## config.mk

```make
export PLATFORM = ihp-sg13g2
export DESIGN_NAME = dbus_decoder_flat
export DESIGN_NICKNAME = d
export VERILOG_FILES = /design/src/rtl/dbus_decoder_if.sv /design/src/rtl/dbus_decoder.sv /design/src/flat_wrapper.sv
export SDC_FILE = /design/constraint.sdc
export NUM_CORES = 1
export LEC_CHECK = 0
export BUFFER_PORTS_ARGS = -buffer_cell sg13g2_buf_4
export CAP_MARGIN = 5
export CORE_ASPECT_RATIO = 0.75
export CORE_UTILIZATION = 29
export CTS_CLUSTER_SIZE = 5
export DETAILED_ROUTE_END_ITERATION = 8
export SYNTH_ARGS = -nofsm -noshare
export SYNTH_HDL_FRONTEND = slang
export SYNTH_SLANG_ARGS = --single-unit
```

## constraint.sdc

```tcl
create_clock -name clk -period 1.6 [get_ports clk]
set_input_delay 0.32 -clock clk [delete_from_list [all_inputs] [get_ports clk]]
set_output_delay 0.32 -clock clk [all_outputs]
set_load 0.05 [all_outputs]
```

## src/rtl/dbus_decoder_if.sv

```systemverilog
// dbus_decoder_if: master-side request/response and shared slave-side fan-out signals of the data bus
interface dbus_decoder_if;
  logic [31:0]  addrM;
  logic [31:0]  doutM;
  logic         stbM;
  logic         weM;
  logic [3:0]   dmM;
  logic [31:0]  dinM;
  logic         nakM;
  logic [31:0]  addrS;
  logic [31:0]  dinS;
  logic         weS;
  logic [3:0]   dmS;
  logic [3:0]   stbS;
  logic [127:0] doutS;
  logic [3:0]   nakS;
  modport slave (
    input  addrM, doutM, stbM, weM, dmM, doutS, nakS,
    output dinM, nakM, addrS, dinS, weS, dmS, stbS
  );
  modport master (
    output addrM, doutM, stbM, weM, dmM, doutS, nakS,
    input  dinM, nakM, addrS, dinS, weS, dmS, stbS
  );
endinterface

```

## src/rtl/dbus_decoder.sv

```systemverilog
// dbus_decoder: four-slave base/mask address decoder with response steering, unmapped responder and nak watchdog
module dbus_decoder #(
  parameter logic [31:0] BASE0 = 32'h0000_0000,
  parameter logic [31:0] BASE1 = 32'h1000_0000,
  parameter logic [31:0] BASE2 = 32'h2000_0000,
  parameter logic [31:0] BASE3 = 32'h3000_0000,
  parameter logic [31:0] MASK0 = 32'hF000_0000,
  parameter logic [31:0] MASK1 = 32'hF000_0000,
  parameter logic [31:0] MASK2 = 32'hF000_0000,
  parameter logic [31:0] MASK3 = 32'hF000_0000,
  parameter logic [31:0] UNMAPPED_RDATA = 32'hFFFF_FFFF,
  parameter int unsigned TIMEOUT = 255,
  parameter logic [31:0] TIMEOUT_RDATA = 32'hDEAD_BEEF
) (
  input  logic                 clk,
  input  logic                 rst,
  dbus_decoder_if.slave        bus,
  output logic                 errUnmapped,
  output logic                 errTimeout,
  output logic [15:0]          errCount
);
  localparam logic [2:0] NONE = 3'd4;
  localparam logic [3:0][31:0] BASE = {BASE3, BASE2, BASE1, BASE0};
  localparam logic [3:0][31:0] MASK = {MASK3, MASK2, MASK1, MASK0};
  localparam logic [15:0] TMO = 16'(TIMEOUT);
  logic [2:0]  sel, resp_q, resp_d;
  logic [15:0] cnt_q, cnt_d, err_cnt_q, err_cnt_d;
  logic        unm_q, unm_d, raw_nak, abort, nak;
  always_comb begin
    sel = NONE;
    for (int i = 3; i >= 0; i--)
      if ((bus.addrM & MASK[i]) == (BASE[i] & MASK[i])) sel = 3'(i);
  end
  assign bus.addrS = bus.addrM;
  assign bus.dinS  = bus.doutM;
  assign bus.weS   = bus.weM;
  assign bus.dmS   = bus.dmM;
  always_comb begin
    bus.stbS = '0;
    if (bus.stbM && !sel[2]) bus.stbS[sel[1:0]] = 1'b1;
  end
  // A stale nak from a slave abandoned by the watchdog is ignored once respSel moves on.
  assign raw_nak = !resp_q[2] && bus.nakS[resp_q[1:0]];
  assign abort   = raw_nak && (TIMEOUT != 0) && (cnt_q == TMO);
  assign nak     = raw_nak && !abort;
  assign bus.nakM = nak;
  assign bus.dinM = abort ? TIMEOUT_RDATA : resp_q[2] ? UNMAPPED_RDATA : bus.doutS[32*resp_q[1:0] +: 32];
  assign errUnmapped = unm_q;
  assign errTimeout  = abort;
  assign errCount    = err_cnt_q;
  always_comb begin
    resp_d    = nak ? resp_q : (bus.stbM ? sel : NONE);
    unm_d     = !nak && bus.stbM && sel[2];
    cnt_d     = (!raw_nak || TIMEOUT == 0 || abort) ? 16'd0 : cnt_q + 16'd1;
    err_cnt_d = ((unm_q || abort) && err_cnt_q != 16'hFFFF) ? err_cnt_q + 16'd1 : err_cnt_q;
  end
  always_ff @(posedge clk) begin
    if (rst) begin
      resp_q    <= NONE;
      unm_q     <= 1'b0;
      cnt_q     <= '0;
      err_cnt_q <= '0;
    end else begin
      resp_q    <= resp_d;
      unm_q     <= unm_d;
      cnt_q     <= cnt_d;
      err_cnt_q <= err_cnt_d;
    end
  end
endmodule
```

## src/flat_wrapper.sv

```systemverilog
// flat-port wrapper written by rule: the top's interface ports become plain ports
module dbus_decoder_flat 
#(
  parameter logic [31:0] BASE0 = 32'h0000_0000,
  parameter logic [31:0] BASE1 = 32'h1000_0000,
  parameter logic [31:0] BASE2 = 32'h2000_0000,
  parameter logic [31:0] BASE3 = 32'h3000_0000,
  parameter logic [31:0] MASK0 = 32'hF000_0000,
  parameter logic [31:0] MASK1 = 32'hF000_0000,
  parameter logic [31:0] MASK2 = 32'hF000_0000,
  parameter logic [31:0] MASK3 = 32'hF000_0000,
  parameter logic [31:0] UNMAPPED_RDATA = 32'hFFFF_FFFF,
  parameter int unsigned TIMEOUT = 255,
  parameter logic [31:0] TIMEOUT_RDATA = 32'hDEAD_BEEF
)
  (clk, rst, errUnmapped, errTimeout, errCount, bus_addrM, bus_doutM, bus_stbM, bus_weM, bus_dmM, bus_doutS, bus_nakS, bus_dinM, bus_nakM, bus_addrS, bus_dinS, bus_weS, bus_dmS, bus_stbS);
  dbus_decoder_if bus_i ();
  input  logic clk;
  input  logic rst;
  output logic errUnmapped;
  output logic errTimeout;
  output logic [15:0] errCount;
  input wire logic [$bits(bus_i.addrM)-1:0] bus_addrM;
  input wire logic [$bits(bus_i.doutM)-1:0] bus_doutM;
  input wire logic [$bits(bus_i.stbM)-1:0] bus_stbM;
  input wire logic [$bits(bus_i.weM)-1:0] bus_weM;
  input wire logic [$bits(bus_i.dmM)-1:0] bus_dmM;
  input wire logic [$bits(bus_i.doutS)-1:0] bus_doutS;
  input wire logic [$bits(bus_i.nakS)-1:0] bus_nakS;
  output wire logic [$bits(bus_i.dinM)-1:0] bus_dinM;
  output wire logic [$bits(bus_i.nakM)-1:0] bus_nakM;
  output wire logic [$bits(bus_i.addrS)-1:0] bus_addrS;
  output wire logic [$bits(bus_i.dinS)-1:0] bus_dinS;
  output wire logic [$bits(bus_i.weS)-1:0] bus_weS;
  output wire logic [$bits(bus_i.dmS)-1:0] bus_dmS;
  output wire logic [$bits(bus_i.stbS)-1:0] bus_stbS;
  assign bus_i.addrM = bus_addrM;
  assign bus_i.doutM = bus_doutM;
  assign bus_i.stbM = bus_stbM;
  assign bus_i.weM = bus_weM;
  assign bus_i.dmM = bus_dmM;
  assign bus_i.doutS = bus_doutS;
  assign bus_i.nakS = bus_nakS;
  assign bus_dinM = bus_i.dinM;
  assign bus_nakM = bus_i.nakM;
  assign bus_addrS = bus_i.addrS;
  assign bus_dinS = bus_i.dinS;
  assign bus_weS = bus_i.weS;
  assign bus_dmS = bus_i.dmS;
  assign bus_stbS = bus_i.stbS;
  dbus_decoder #(.BASE0(BASE0), .BASE1(BASE1), .BASE2(BASE2), .BASE3(BASE3), .MASK0(MASK0), .MASK1(MASK1), .MASK2(MASK2), .MASK3(MASK3), .UNMAPPED_RDATA(UNMAPPED_RDATA), .TIMEOUT(TIMEOUT), .TIMEOUT_RDATA(TIMEOUT_RDATA)) u_core (.clk(clk), .rst(rst), .bus(bus_i), .errUnmapped(errUnmapped), .errTimeout(errTimeout), .errCount(errCount));
endmodule
```

After elaboration in Yosys (flattened, before gate mapping):

Cells that the tools add are included.

* flip-flop bits (word level): 36
* input bits: 204
* logic and storage cells: 44

* muxes and demuxes: 12
* order comparisons: 3
* shifts and indexed selects: 1
* reductions and logical operators: 17
* add/sub/neg operators: 2
* equal/unequal tests: 5

Operator list (number)
* $shiftx 128x8->32: 1
* $mux 32: 2
* $add 16x1->16 const B: 2
* $logic_not 32->1: 1
* $eq 16x8->1 const B: 1
* $ne 16x16->1 const B: 1
* $mux 3: 5
* $eq 4x2->1 const B: 2
* $logic_and 1x1->1: 8
* $lt 2x3->1 const B: 2
* $logic_not 1->1: 5
* $eq 4x1->1 const B: 1
* $mux 4: 1
* $bmux 1 s2: 1
* $demux 1 s2: 1
* $ge 2x1->1 const B: 1
* $logic_or 1x1->1: 2
* $mux 1: 2
* $reduce_or 2->1: 1

Longest topological paths before layout:

Gate-level depths: netlist (run 1).

* depth after elaboration: 10
* mapped depth: 8
* gate-level depth less buffers: 5

Worst setup path after synthesis (run 1):

Ideal clock, no wire load.

* kind: reg-to-output
* from: reg u_core.cnt_q[1]
* to: out bus_dinM[10]
* buffers on the path: 1
* arrival: 1.413 ns
* setup slack: -0.133 ns
* stages on the path, launching flop included: 7
* cell sequence: dfrbpq_1 -> nand4_1 -> or4_1 -> nor2_2 -> nor2_2 -> buf_1 -> nand2b_1

* word-level cells in the longest chain between the ends: 3

RTL lines
* from (decl): line dbus_decoder.sv:27 `logic [15:0] cnt_q, cnt_d, err_cnt_q, err_cnt_d;`
* from (signal assigned): line dbus_decoder.sv:66 `cnt_q <= cnt_d;`
* $eq 16x8->1: line dbus_decoder.sv:44 `assign abort = raw_nak && (TIMEOUT != 0) && (cnt_q == TMO);`
* $logic_and 1x1->1: line dbus_decoder.sv:44
* net errTimeout: line flat_wrapper.sv:21 `output logic errTimeout;`
* $mux 32: line dbus_decoder.sv:47 `assign bus.dinM = abort ? TIMEOUT_RDATA : resp_q[2] ? UNMAPPED_RDATA : bus.doutS[32*resp_q[1:0] +: 32];`
* to (decl): line flat_wrapper.sv:30 `output wire logic [$bits(bus_i.dinM)-1:0] bus_dinM;`

The timed path passes the listed nets, and every way through them passes these cells.

Worst setup path after layout (run 1):

* from: reg u_core.resp_q[1]
* to: out bus_dinM[5]

* word-level cells in the longest chain between the ends: 5
* elaborated cells on any way between the ends: 7
* classes of those cells: shift: 1; mux: 4; reduce/logical: 2

RTL lines
* from (decl): line dbus_decoder.sv:26 `logic [2:0] sel, resp_q, resp_d;`
* from (signal assigned): line dbus_decoder.sv:64 `resp_q <= resp_d;`
* parallel branches: the longest is 4 deep, another holds $shiftx 128x8->32
* $mux 32 *: line dbus_decoder.sv:47

Mark *: on every way between the ends. The select of a mux whose other input is x is not followed.

==> results of run 1 <==
[final timing paths]
kind	cells past startpoint	to	from
max reg2reg	8	u_core.errCount[6]	u_core.cnt_q[13]
min	3	u_core.errUnmapped	bus_stbM
min reg2reg	2	u_core.errCount[8]	u_core.errCount[8]
max	7	bus_dinM[5]	u_core.resp_q[1]
[cell type report]
cell class	count	area [um^2]	share of cell area [%]
tie cells	36	261	2.80
flip-flops and latches	36	1780	19.1
repair buffers	246	3780	40.6
inverters	12	65.3	0.701
clock inverters	4	21.8	0.234
multi-input cells	220	3170	34.0
clock buffers	12	234	2.51
[report_power, final]
group	internal [mW]	total, mW	switching (mW)
clock	0.441	0.704	0.262
sequential	1.22	1.23	0.00388
combinational	0.296	0.461	0.164
total	1.96	2.39	0.430
[through the flow]
stage / hold WS (ns) / std cells
6_report: 0.311 / 566
5_1_grt: 0.314 / 566
4_1_cts: 0.299 / 565
3_5_place_dp: 0.321 / 540
3_3_place_gp: 0.314 / 540
2_1_floorplan: 0.295 / 393
[sequential cells by signal, indices dropped and copies added, names as in the netlist]
| name | flops |
|---|---|
| u_core.cnt_q | 16 |
| u_core.errCount | 16 |
| u_core.errUnmapped | 1 |
| u_core.resp_q | 3 |
[worst max-delay path, stage by stage (launching register included)]
cell and delay (ns):
sg13g2_dfrbpq_2 0.21, sg13g2_mux2_1 0.19, sg13g2_a22oi_1 0.12, sg13g2_nor2_2 0.07
sg13g2_nor2_2 0.19, sg13g2_buf_2 0.15, sg13g2_nand2b_1 0.10, sg13g2_buf_8 0.11
[per-layer routing]
metal   part of all wire, %  vias to the layer above  wire length (um)
Metal5                    0                        -                 0
Metal4                  1.4                        0               262
Metal3                   49                       44              9030
Metal2                   49                     1393              8950
Metal1                    -                     1623                 -
[cell families (layout without fill, tap and decap cells)]
kind of cell	count (synthesis)	in the layout	synth area share (%)
buffers and inverters	101	274	13.1
muxes	41	41	24.6
DFF	36	36	31.4
xor gates and xnor gates	15	15	3.88
AOI/OAI and AO/OA	21	21	3.97
and+or+nand+nor	143	143	22.9
other	1	36	0.129
[cells in the final DEF, fill, tap and decap left out, types with 11 or more instances in the layout]
master,instances
sg13g2_buf_4,165
sg13g2_buf_8,52
sg13g2_tiehi,36
sg13g2_nor2_1,35
sg13g2_mux4_1,32
sg13g2_buf_1,27
sg13g2_dfrbpq_1,25
sg13g2_nand2b_1,19
sg13g2_inv_1,16
sg13g2_nand3_1,16
sg13g2_nand2_1,12
sg13g2_buf_2,12
sg13g2_a21oi_1,11
sg13g2_dfrbpq_2,11
[repair_timing]
item,CTS,global route
gates cloned,0,0
hold buffers,0,0
resized for setup,32,54
setup buffers,9,2
pin swaps,5,16
setup endpoints to repair,26,51
==> run summary, run 1 <==
Final setup slack of the worst path: -0.0495 ns. The cell type contributing the most total cell area after synthesis is sg13g2_dfrbpq_1. The run gives 3 as the number of H-tree levels. The maximum fanout along the worst path was 6; the count of state elements after synthesis was 36. The count of different cell masters after synthesis is 30.

The post-route setup TNS was -0.355 ns. The worst path uses 103% of the clock period. The tree built by TritonCTS fans out to 36 sinks.

For this block, the initial DRC count from the detailed router was 118. Setup violations remaining at the end of the flow were counted as 18. STA puts the critical path data required time at 1.28 ns.

The number of antenna violations at the first check in global routing is 0, and the floorplan die area is 30,400 um^2. The total chip power came out at 2.39 mW. Entering global routing, the biggest net connects 9 pins. Row generation in the floorplan step produced 31 rows. After synthesis, the most frequently instantiated cells are sg13g2_buf_1 (84), sg13g2_nor2_1 (43), sg13g2_dfrbpq_1 (36). The number of inserted diodes is 0.

For the top-level I/O count, the log shows 328. The final layout contains 765 nets. The tree is rooted in a sg13g2_buf_8. After global routing, the most crowded layer is Metal2.

The synthesized instance count was 358. The HPWL after detailed placement is 15.4 mm. The routed layout has 3,060 vias.

The initial utilization of the core area, before any placement, comes to 29.9%. The post-route netlist has 45.8% of its cells at a drive strength greater than 1. The synthesis-to-finish area growth works out to 66.0%.

The mapped netlist covers 5610 um^2. The global-route wire length before repair is 26.5 mm. After clock tree synthesis, the clock-pin slew on the worst setup and hold paths is 0.03 ns. For this run, the detailed router's first-pass iteration total came to 4. For the count of antenna-violating nets left after detailed routing, the log shows 0.

The most frequent cell after synthesis is sg13g2_buf_1. TritonCTS built the clock tree. Clock tree synthesis inserted a total of 9 buffers. Ranked by total cell area, the synthesized netlist is headed by sg13g2_dfrbpq_1 (31%), sg13g2_mux4_1 (22%), sg13g2_buf_1 (11%). The number of warning messages in the yosys log is 1, and the placed cell area is 8380 um^2. Counting I/O delays and the setup requirement, the final critical path takes 1.65 ns. In the global route stage, overall resource usage came out at 7.83%. Measured on the finished design, the core utilization comes to 49.6%.

Setup repair after global routing could not meet its margin everywhere. The latest clock arrival within the worst-skew pair is 0.17 ns, and the remaining global-route overflow is 0. The flow ran to the end, but the final reports show violations. For the fmax, the log shows 606 MHz. Summed over all cells, the static leakage comes to 686 nW. The clock passes through at most 2 buffers. The path class of the tightest hold or removal check is in -> reg. Summed over its instances, the top area cell type makes up 31.4% of the synthesized netlist area. The checks that failed: setup timing. Routability-driven placement finished with a final weighted congestion of 0.616.

The total power density per cell area was 257 nW/um^2. For this run, the leading register cell type out of synthesis is sg13g2_dfrbpq_1. The logs give 18.2 mm for the total wirelength of the detailed-routed design and 17.6% for the fraction of Metal2 tracks used by global routing. The number of fill cells in the layout is 1,048, and the actual transition at the worst max-transition pin is 0.287 ns. For the worst setup path, the data arrival time is 1.33 ns. Worst slew margin relative to its limit: 88.6%. The height of the die is 155 um.

For the max capacitance violation total, the log shows 0. Summing all non-filler instances in the final layout gives an area of 9320 um^2. The count of port buffers added during placement was 197; the per-instance average area after synthesis was 15.7 um^2. IR analysis of the VDD net gives a maximum drop of 4.04 mV. The total area inside the core boundary comes to 18,800 um^2. The run gives 0.00306 ns as the maximum clock skew at final layout. The worst setup path is captured at an output port. The final-report max-slew violation count is 0, and the final routed DRC violation total is 0.

The die boundary width is 196 um, and the Metal4 usage in global routing is 0.420%. The total number of tap cells was 0; the Metal3 track demand over resource was 13.8%. After synthesis, flip-flops and latches occupy 31.4% of the total area. Before CTS, the worst setup slack after placement is -0.0220 ns. The tools report the number of max-fanout violations in the final report as 0. The count of final hold-check violations came out at 0.

The via count normalized by instance count works out to 5.41. Classification of the worst setup path: reg -> out. STA classifies the critical path startpoint as a flip-flop.

The minimum setup slack among reg-to-reg paths came out at 0.11 ns. Dividing the detail-routed wire length by the instance count gives 32.2 um. The run gives 3,385 as the number of global-route vias before repair.
Note: power is estimated with default switching activity, not from simulation.
==> inputs of run 2 (changes only) <==
==> constraint.sdc (replaced) <==
create_clock -name clk -period 1.6 [get_ports clk]
set_input_delay 0.16 -clock clk [delete_from_list [all_inputs] [get_ports clk]]
set_output_delay 0.16 -clock clk [all_outputs]
set_load 0.05 [all_outputs]
==> run 2 against run 1 <==
Compared with the run above:
- the run now ends clean
- power shrank 3.5%
- global-route usage decreased by 0.58 points
- clock skew is essentially flat
- highest routed layer unchanged
==> run summary, run 2 (synthesis results as in run 1) <==
The count of final hold-check violations was 0. The clock drives 36 sinks. The maximum fanout along the worst path was 8; the latest clock arrival within the worst-skew pair was 0.17 ns. The height of the die was 155 um. The tools report the placement row count as 31. The cell with the largest stage delay on the worst path is sg13g2_or4_1. After layout, the worst path uses 94.9% of the clock period. The tools report the worst slew margin relative to its limit as 84.9%. The number of failing setup endpoints in the final timing report came out at 0. The utilization after layout was 46.0%. Summing all multi-input logic gate instances after layout gives 3110 um^2.

The number of max-fanout violations in the final report was 0. The number of cells on the worst reg-to-reg path is 7. The required time of the critical path was 1.44 ns. Setup total negative slack on the finished layout was measured at 0 ns. The shortest period the worst path allows is 1.52 ns.

The first global-routing pass estimated 24.2 mm of wire. The remaining global-route overflow was 0; the data arrival time at the worst-slack endpoint was 1.36 ns. The library cells used most frequently in the layout, excluding fill and tap cells, are sg13g2_buf_4 (197), sg13g2_nor2_1 (43), sg13g2_tiehi (36), sg13g2_dfrbpq_1 (34), sg13g2_mux4_1 (32).

The total power density per cell area came out at 267 nW/um^2. The die is 196 um wide. The maximum single-stage delay on the critical path was 0.25 ns; the placed cell area was 8300 um^2. The final setup slack of the worst path is 0.0824 ns, and the final-report max-slew violation count is 0.

The weighted congestion at the end of routability-driven global placement was 0.623; the count of port buffers added during placement was 197. For this design the top-level I/O count stands at 328. Between clock sinks in the finished design, the worst skew comes to 0.00298 ns. Across all layers, the routed design uses 2,958 vias.

The root buffer cell chosen for the clock tree is sg13g2_buf_8. For the leakage dissipation, the log shows 701 nW. Counting along the longest clock path gives a buffer depth of 2. TritonCTS built the clock tree. The tools report the total global routing track utilization as 7.25%. The logs give 3,161 for the number of global-route vias before repair and 0 for the max capacitance violation total.

Area of all placed cells without fillers: 8640 um^2. After clock tree synthesis, the flow added hold-fix buffers numbering 0. The setup path with the least slack is of type reg -> out. The min-delay analysis places its worst path in the category in -> reg. The setup check on the worst reg-to-reg path leaves a slack of 0.14 ns.

The first detailed-routing pass took 4 iterations. The area of the placeable core is 18,800 um^2. The number of CTS-inserted buffers was 9; the total wirelength of the detailed-routed design was 16.9 mm. The most frequent standard cell in the layout excluding fill and tap cells is sg13g2_buf_4. The worst hold path passes through 2 cells. Derived from the worst setup path, the maximum achievable clock frequency is 659 MHz.

Dividing the detail-routed wire length by the instance count gives 30.8 um. The final routed DRC violation total is 0. After clock tree synthesis, the clock-pin slew on the worst setup and hold paths is 0.03 ns. Entering global routing, the biggest net connects 9 pins. Summing all flip-flop and latch instances after layout gives 1770 um^2. 0 antenna diodes ended up in the layout.

The actual transition at the worst max-transition pin was 0.379 ns; the effective utilization at floorplan was 29.9%. Of the cells placed in the final design, the portion with a size suffix greater than 1 is 40.7%. STA classifies the critical path startpoint as a flip-flop.

The number of antenna violations at the first check in global routing is 0, and the number of H-tree levels is 3. Compared with the post-synthesis result, the final layout area differs by 53.8%. The layout has 1,117 filler cells. The critical path capture point type is an output port. The tools report the worst-case vdd ir drop as 4.31 mV. The logs give 30,400 um^2 for the floorplan die area and 0 for the total number of tap cells.

The run gives 0 as the count of antenna-violating nets left after detailed routing. The post-layout net count came out at 750. The run finished with clean final reports. Dividing the detail-routed via count by the number of cells gives 5.40. The logs give 14.9 mm for the estimated wirelength of the detail-placed design and 147 for the violation count after the first detailed-route iteration. The total chip power came out at 2.31 mW. Prior to clock tree synthesis, the placed netlist has a worst setup slack of 0.0968 ns. The signal on the critical path passes through or4_1, or4_1, nor2_2, nor2_2, buf_8, buf_8, nand2b_1, buf_4.
## run 2: changes by cell type in the layout (fill, tap and decap cells not counted), sizes merged
cell / delta
buf: -18
## run 2: worst paths after layout
check,startpoint,endpoint
min,rst,u_core.errCount[12]
min reg2reg,u_core.cnt_q[7],u_core.cnt_q[7]
max reg2reg,u_core.cnt_q[13],u_core.errCount[2]
max,u_core.cnt_q[13],bus_dinM[10]
## run 2: routing by layer
metal | track usage (%) | vias up | routed length (um)
Metal5 | 0 | - | 0
Metal4 | 0.315 | 0 | 224
Metal3 | 13.4 | 52 | 8970
Metal2 | 15.4 | 1318 | 7670
Metal1 | - | 1588 | -
## run 2: critical path, delay by kind of cell, from the launching register on
| family | cells | cell delay, ns |
|---|---|---|
| buffers and inverters | 3 | 0.30 |
| DFF | 1 | 0.20 |
| and+or+nand+nor | 5 | 0.67 |
## run 2: final cells by class
type	instances	share of cell area (%)
tie cells	36	3.03
repair buffers	231	37.1
inverters	12	0.756
clock inverters	4	0.252
flip-flops and latches	36	20.5
multi-input cells	220	36.0
clock buffers	9	2.46
## run 2: where the power goes
part           total, mW  switching (mW)  internal (mW)
combinational      0.416           0.149          0.267
sequential          1.23         0.00409           1.22
clock              0.666           0.246          0.420
total               2.31           0.400           1.91
## run 2: timing repair
action | in CTS | in global routing
hold endpoints to repair | 0 | 0
gates resized for setup | 4 | 12
endpoints found under the setup margin | 9 | 31
cloned | 0 | 0
pin swaps | 0 | 5
setup buffers | 0 | 4
## run 2: per-stage QoR
| step | instances | hold WS [ns] |
|---|---|---|
| 4_1_cts | 544 | 0.149 |
| 3_5_place_dp | 531 | 0.320 |
| 2_1_floorplan | 393 | 0.250 |
| 3_3_place_gp | 531 | 0.320 |
| 6_report | 548 | 0.157 |
| 5_1_grt | 548 | 0.157 |
